File: src/rtl/cpu_pkg.sv
// Shared types and constants for the fetch/execute sequencer.
package cpu_pkg;

    localparam int unsigned WORD_W = 16;
    localparam int unsigned CI_BIT = 15;

    typedef enum logic [1:0] {
        FETCH = 2'd0,
        LOAD  = 2'd1,
        EXEC  = 2'd2,
        STORE = 2'd3
    } state_t;

endpackage

File: src/rtl/exec_sequencer.sv
// Fetch/load/execute/store sequencer owning PC, A and D; consumes control_unit results.
module exec_sequencer
    import cpu_pkg::*;
#(
    parameter logic [15:0] RESET_PC = 16'h0000,
    parameter int unsigned CNT_W    = 32
) (
    input  logic              clk,
    input  logic              rst_n,
    output logic              imem_req,
    output logic [WORD_W-1:0] imem_addr,
    input  logic              imem_ack,
    input  logic [WORD_W-1:0] imem_rdata,
    output logic              dmem_req,
    output logic              dmem_we,
    output logic [WORD_W-1:0] dmem_addr,
    output logic [WORD_W-1:0] dmem_wdata,
    input  logic              dmem_ack,
    input  logic [WORD_W-1:0] dmem_rdata,
    output logic [WORD_W-1:0] instr,
    output logic [WORD_W-1:0] dat_a,
    output logic [WORD_W-1:0] dat_d,
    output logic [WORD_W-1:0] dat_dref_a,
    input  logic [WORD_W-1:0] dat_r,
    input  logic              a,
    input  logic              d,
    input  logic              dref_a,
    input  logic              j,
    output logic [WORD_W-1:0] pc,
    output logic [CNT_W-1:0]  retired
);

    state_t              r_state;
    state_t              w_next;
    logic                r_imem_req;
    logic                r_dmem_req;
    logic                r_dmem_we;
    logic [WORD_W-1:0]   r_pc;
    logic [WORD_W-1:0]   r_a;
    logic [WORD_W-1:0]   r_d;
    logic [WORD_W-1:0]   r_instr;
    logic [WORD_W-1:0]   r_dref;
    logic [WORD_W-1:0]   r_wbuf;
    logic                r_ca;
    logic                r_cd;
    logic                r_cj;
    logic [CNT_W-1:0]    r_ret;

    logic                w_commit;
    logic                w_latch;
    logic [WORD_W-1:0]   w_cr;
    logic                w_ca;
    logic                w_cd;
    logic                w_cj;

    // Next state plus commit selection: live control_unit flags in EXEC, latched copies in STORE.
    always_comb begin
        w_next   = r_state;
        w_commit = 1'b0;
        w_latch  = 1'b0;
        w_cr     = dat_r;
        w_ca     = a;
        w_cd     = d;
        w_cj     = j;
        case (r_state)
            FETCH: begin
                if (r_imem_req && imem_ack) begin
                    w_next = imem_rdata[CI_BIT] ? LOAD : EXEC;
                end
            end
            LOAD: begin
                if (r_dmem_req && dmem_ack) begin
                    w_next = EXEC;
                end
            end
            EXEC: begin
                if (dref_a) begin
                    w_latch = 1'b1;
                    w_next  = STORE;
                end else begin
                    w_commit = 1'b1;
                    w_next   = FETCH;
                end
            end
            STORE: begin
                w_cr = r_wbuf;
                w_ca = r_ca;
                w_cd = r_cd;
                w_cj = r_cj;
                if (r_dmem_req && dmem_ack) begin
                    w_commit = 1'b1;
                    w_next   = FETCH;
                end
            end
            default: w_next = FETCH;
        endcase
    end

    // Requests are registered from the next state so a zero-wait ack chains without bubbles.
    always_ff @(posedge clk or negedge rst_n) begin
        if (!rst_n) begin
            r_state    <= FETCH;
            r_imem_req <= 1'b0;
            r_dmem_req <= 1'b0;
            r_dmem_we  <= 1'b0;
            r_pc       <= RESET_PC;
            r_a        <= '0;
            r_d        <= '0;
            r_instr    <= '0;
            r_dref     <= '0;
            r_wbuf     <= '0;
            r_ca       <= 1'b0;
            r_cd       <= 1'b0;
            r_cj       <= 1'b0;
            r_ret      <= '0;
        end else begin
            r_state    <= w_next;
            r_imem_req <= (w_next == FETCH);
            r_dmem_req <= (w_next == LOAD) || (w_next == STORE);
            r_dmem_we  <= (w_next == STORE);
            if ((r_state == FETCH) && r_imem_req && imem_ack) begin
                r_instr <= imem_rdata;
            end
            if ((r_state == LOAD) && r_dmem_req && dmem_ack) begin
                r_dref <= dmem_rdata;
            end
            if (w_latch) begin
                r_wbuf <= dat_r;
                r_ca   <= a;
                r_cd   <= d;
                r_cj   <= j;
            end
            // Jump target is the pre-commit A even when A is also written.
            if (w_commit) begin
                if (w_ca) begin
                    r_a <= w_cr;
                end
                if (w_cd) begin
                    r_d <= w_cr;
                end
                r_pc  <= w_cj ? r_a : (r_pc + WORD_W'(1));
                r_ret <= r_ret + CNT_W'(1);
            end
        end
    end

    assign imem_req   = r_imem_req;
    assign imem_addr  = r_pc;
    assign dmem_req   = r_dmem_req;
    assign dmem_we    = r_dmem_we;
    assign dmem_addr  = r_a;
    assign dmem_wdata = r_wbuf;
    assign instr      = r_instr;
    assign dat_a      = r_a;
    assign dat_d      = r_d;
    assign dat_dref_a = r_dref;
    assign pc         = r_pc;
    assign retired    = r_ret;

endmodule
File: config.mk
export PLATFORM = ihp-sg13g2
export DESIGN_NAME = exec_sequencer
export DESIGN_NICKNAME = d
export VERILOG_FILES = /design/src/rtl/cpu_pkg.sv /design/src/rtl/exec_sequencer.sv
export SDC_FILE = /design/constraint.sdc
export NUM_CORES = 1
export LEC_CHECK = 0
export ABC_CLOCK_PERIOD_IN_PS = 1720
export BUFFER_PORTS_ARGS = -buffer_cell sg13g2_buf_2
export CORE_UTILIZATION = 51
export DETAILED_ROUTE_END_ITERATION = 10
export PLACE_DENSITY = 0.78
export SYNTH_ARGS = -nofsm -noshare
export SYNTH_HDL_FRONTEND = slang
export SYNTH_SLANG_ARGS = --single-unit
File: constraint.sdc
create_clock -name clk -period 1.72 [get_ports clk]
set_input_delay 0.086 -clock clk [delete_from_list [all_inputs] [get_ports clk]]
set_output_delay 0.086 -clock clk [all_outputs]
set_load 0.02 [all_outputs]
# Word level (Yosys, flattened, before mapping)
# Cells that the tools add are included.
# word_totals
register_bits	136
wordCells	48
# op_classes
n_mux	16
eq_ne	5
reduce_logical	11
addsub	2
# op_table
cell	n
32-bit by 1-bit adder with 32-bit output (second input constant)	1
16-bit two-way mux	2
16-bit by 1-bit adder with 16-bit output (second input constant)	1
2-bit two-way mux	5
2-bit case mux with 4 select lines	1
1-bit two-way mux	7
2-bit equality test (second input constant)	3
1-bit logical AND	6
2-bit by 1-bit equality test with 1-bit output (second input constant)	2
2-bit logical NOT	2
2-bit AND reduction	2
1-bit case mux with 2 select lines	1
1-bit logical OR	1

# Depth between registers and ports, before layout
# logic_depth
word_depth	5
ltp_mapped	9
ltp_nobuf	5

# Worst setup path after synthesis
# No wires, ideal clock.
# synth_timing
path_kind	flip-flop to flip-flop
start	reg r_state[1]
end	reg r_ret[26], in the netlist retired[26]
arrival_time_ns	1.260
setup_ns	0.125
required_time_ns	1.595
path_slack_ns	0.335
period_less_slack_ns	1.385
path_stages_with_launch	7
path_cell_list	dfrbpq_1 buf_16 and4_2 nand3_1 nor4_2 nand4_1 xnor2_1
# synth_between
elab_chain_cells	2
word_cells_on_any_way	3
classes_between	eq/ne: 2; mux: 1
# synth_lines
element	line_no	text
from (decl)	exec_sequencer.sv:33	state_t r_state;
from (signal assigned)	exec_sequencer.sv:117	r_state <= w_next;
2-bit equality test	exec_sequencer.sv:65	case (r_state)
1-bit case mux with 2 select lines *	exec_sequencer.sv:65	
to (signal assigned)	exec_sequencer.sv:142	r_ret <= r_ret + CNT_W'(1);
to (decl)	exec_sequencer.sv:47	logic [CNT_W-1:0] r_ret;
# Mark *: on every way between the ends. The rest lies on a longest branch, timed or not.
# A chain may end at the register's enable or synchronous reset.

# Worst setup path after layout
# layout_timing
start	reg r_ret[0], in the netlist retired[0]
end	reg r_ret[24], in the netlist retired[24]
# layout_between
elab_chain_cells	1
# layout_lines
element	line_no
32-bit by 1-bit adder with 32-bit output	exec_sequencer.sv:142
# No other way between the ends.

==> results.txt <==
----------------------------------------------------
[Status]
  Result of the run ... complete, but fails checks
  Failing checks ... max-fanout violations

[Critical path]
  Maximum fanout along the worst path ... 8
  Arrival @ worst endpoint ... 1.77 ns
  Kind of end point of the critical path ... flip-flop
  Cell breakdown of the critical path ... and4_2 > nand3_1 > nor4_2 > buf_1 > nand2_1 > xnor2_1
  Crit path required time ... 1.96 ns
  Stage delay of the slowest cell on the critical path ... 0.40 ns
  Cell with the largest stage delay on the worst path ... sg13g2_nor4_2
  CP delay by family, top ... simple AND/OR/NAND/NOR gates
  Worst path buffer plus inverter count ... 1
  Crit path kind ... flip-flop to flip-flop
  Startpoint type of the worst setup path ... flip-flop

[Synth]
  Post-synth top flop ... sg13g2_dfrbpq_1
  Yosys warning total ... 1
  Top cells by area, synth ... sg13g2_dfrbpq_1 (60%), sg13g2_mux2_1 (17%), sg13g2_buf_1 (3.7%), sg13g2_xnor2_1 (3.6%), sg13g2_nand2_1 (1.8%)
  Sequential share of the synthesized area ... 60.0%
  Post-synthesis instance total ... 500
  Count of cell types in the netlist ... 34
  Leading cell type by number of instances after synthesis ... sg13g2_dfrbpq_1
  Share of the synthesized area in the top cell type ... 60.0%
  Ranking of synthesized cells by instance count ... sg13g2_dfrbpq_1 (135), sg13g2_mux2_1 (101), sg13g2_buf_1 (56)
  Flip-flop and latch count after synthesis ... 135
  Cell area after synthesis ... 11,000 µm²
  Library cell occupying the most area in the post-synthesis netlist ... sg13g2_dfrbpq_1
  Net count after synthesis ... 556
  Post-synthesis average cell area ... 22.0 µm²

[Routing]
  Post-route ant nets ... 0
  Drt initial violations ... 335
  Total via count in the routed design ... 4,872
  Detailed-route DRC error count ... 0
  Drt total wl ... 25.9 mm
  Number of iterations in the first detailed-routing pass ... 4
  Detail-routed net length per standard cell ... 31.8 µm
  Via count normalized by instance count ... 5.99

[Final layout]
  Fill cell count ... 802
  Reg area ... 6610 µm²
  Share of post-route cells with drive strength above 1 ... 34.0%
  Diode insertion count for antenna repair ... 0
  Util after Layout ... 72.7%
  Synth-to-Final Area Change ... 38.7%
  Multi-input gate area in the final layout ... 3870 µm²
  Nets ... 865

[STA]
  Final worst-path cycle share ... 89.2%
  Tightest Pin Transition ... 0.385 ns
  Total of endpoints with negative setup slack in the final report ... 0
  Number of max-fanout violations in the final report ... 1
  Crit path time final ... 1.53 ns
  Fmax achieved ... 652 MHz
  Count of pins over their slew limit ... 0
  Setup Total Neg Slack ... 0 ns
  Minimum setup slack in the final design ... 0.186 ns
  Setup repair after global routing missed its margin ... no
  Hold slack final ... 0.0615 ns
  Remaining max-slew budget at the tightest pin ... 84.6%
  Fin Clk Skew ... 0.00771 ns
  Final Hold Fails ... 0

[Global routing]
  All-Layer GR Usage ... 10.5%
  Number of global-route vias before repair ... 5,180
  Maximum number of pins on one net before global-route repair ... 17
  Global-route wire length before repair ... 39.3 mm
  Antenna violations before repair ... 0
  Total global routing overflow ... 0

[Flow run]
  Max Cap Viol ... 0

[Floorplanning]
  Floorplan die width ... 182 µm
  Number of tap cells inserted ... 0
  I/O pins ... 219
  Overall die area ... 33,100 µm²
  Standard cell core area ... 21,000 µm²
  Die Span Y ... 182 µm
  Rows ... 38
  Starting density of the core ... 52.4%

[Min path]
  Hold/Removal Path Class ... input port to flip-flop

[Clock network]
  Setup Fix Bufs, Post-CTS ... 0
  CTS tree ... built
  Number of buffers added by the clock tree synthesis step ... 49
  Clock H-tree levels ... 5
  Clock transition time at the flip-flop clock pins of the worst setup and hold paths ... 0.03 ns
  Buffer levels on the longest clock path ... 3
  Clock latency of the later-clocked register in the worst-skew pair ... 0.36 ns
  CTS Root Cell ... sg13g2_buf_8
  CTS sink count ... 135

[Place]
  Weighted congestion at the end of routability-driven global placement ... 0.563
  Quantity of I/O buffers inserted on ports ... 218
  Half-perimeter wire length after detailed placement ... 19.0 mm
  Pre-CTS setup slack ... 0.260 ns

[Power and ir drop]
  Standby leakage power ... 518 nW
  Cell area power density ... 941 nW/µm²
  Maximum ir drop on the vdd rail ... 13.9 mV

----------------------------------------------------
==> worst register-to-register path: stages (launching register included) <==
cell	delay, ns
sg13g2_dfrbpq_1	0.23
sg13g2_and4_2	0.21
sg13g2_nand3_1	0.24
sg13g2_nor4_2	0.40
sg13g2_buf_1	0.17
sg13g2_nand2_1	0.07
sg13g2_xnor2_1	0.10
==> timing repair <==
action                                 4_1_cts  5_1_grt
endpoints found under the hold margin       56        0
hold buffers                                53        0
gates resized for setup                      0        0
==> routing by layer <==
metal   GRT usage [%]  routed length (µm)  vias to the layer above
Metal5              0                   0                        -
Metal1              -                   -                     2464
Metal2           29.2               14900                     2271
Metal4          0.122                 885                        0
Metal3           14.6               10100                      137
==> through the flow <==
stage / std cells / total power [mW] / cell area (µm²)
finish: 814 / 14.4 / 15300
global route: 814 / 15.0 / 15300
CTS: 814 / 14.4 / 15300
detailed placement: 705 / 10.4 / 12900
global placement: 705 / 10.3 / 12900
floorplan: 500 / 8.79 / 11000
==> path summary, 6_finish.rpt <==
kind                                          from                         to  slack [ns]  cells past startpoint
setup / recovery            retired[0]$_DFFE_PN0P_    retired[24]$_DFFE_PN0P_        0.19                      6
hold / removal                            imem_ack       instr[9]$_DFFE_PN0P_        0.06                      4
setup reg to reg            retired[0]$_DFFE_PN0P_    retired[24]$_DFFE_PN0P_        0.19                      6
hold reg to reg            retired[31]$_DFFE_PN0P_    retired[31]$_DFFE_PN0P_        0.28                      1
max in group asynchronous                    rst_n  dat_dref_a[1]$_DFFE_PN0P_        1.12                      3
min in group asynchronous                    rst_n      dat_a[15]$_DFFE_PN0P_        0.16                      2
==> sequential cells by signal, indices dropped and copies added (netlist names) <==
signal,flops
dat_a,16
dat_d,16
dat_dref_a,16
dmem_wdata,16
dmem_we,1
imem_addr,16
imem_req,1
instr,16
r_ca,1
r_cd,1
r_cj,1
r_state,2
retired,32
==> cell families (layout without fill, tap and decap cells) <==
group,count (synthesis),count (layout),share of synthesized area [%]
mux,101,101,16.6
xor+xnor,32,32,4.21
compound gates,47,47,4.23
buf+inv,70,384,4.89
simple gates,115,115,10.1
flops,135,135,60.0
==> where the power goes <==
group,internal [mW],switching (mW)
Sequential,5.94,0.691
Combinational,1.78,2.07
Clock,2.76,1.14
==> cells in the final DEF, fill, tap and decap left out, drive strengths merged, types with 7 or more instances in the layout <==
master,n
inv,17
nand4,14
nand3,19
nand2b,7
nor2,9
a22oi,10
nand2,28
o21ai,22
a21oi,11
and2,9
buf,314
nor3,9
and4,7
dlygate4sd3,53
xnor2,27
dfrbpq,135
mux2,101
==> cell type report <==
cell class                 instances  share of cell area (%)
sequential                       135                    43.3
multi-input combinational        295                    25.3
timing repair buffer             318                    21.0
clock buffer                      49                    9.84
inverter                          10                   0.356
clock inverter                     7                   0.249
Power figures use the tool's default switching activity.
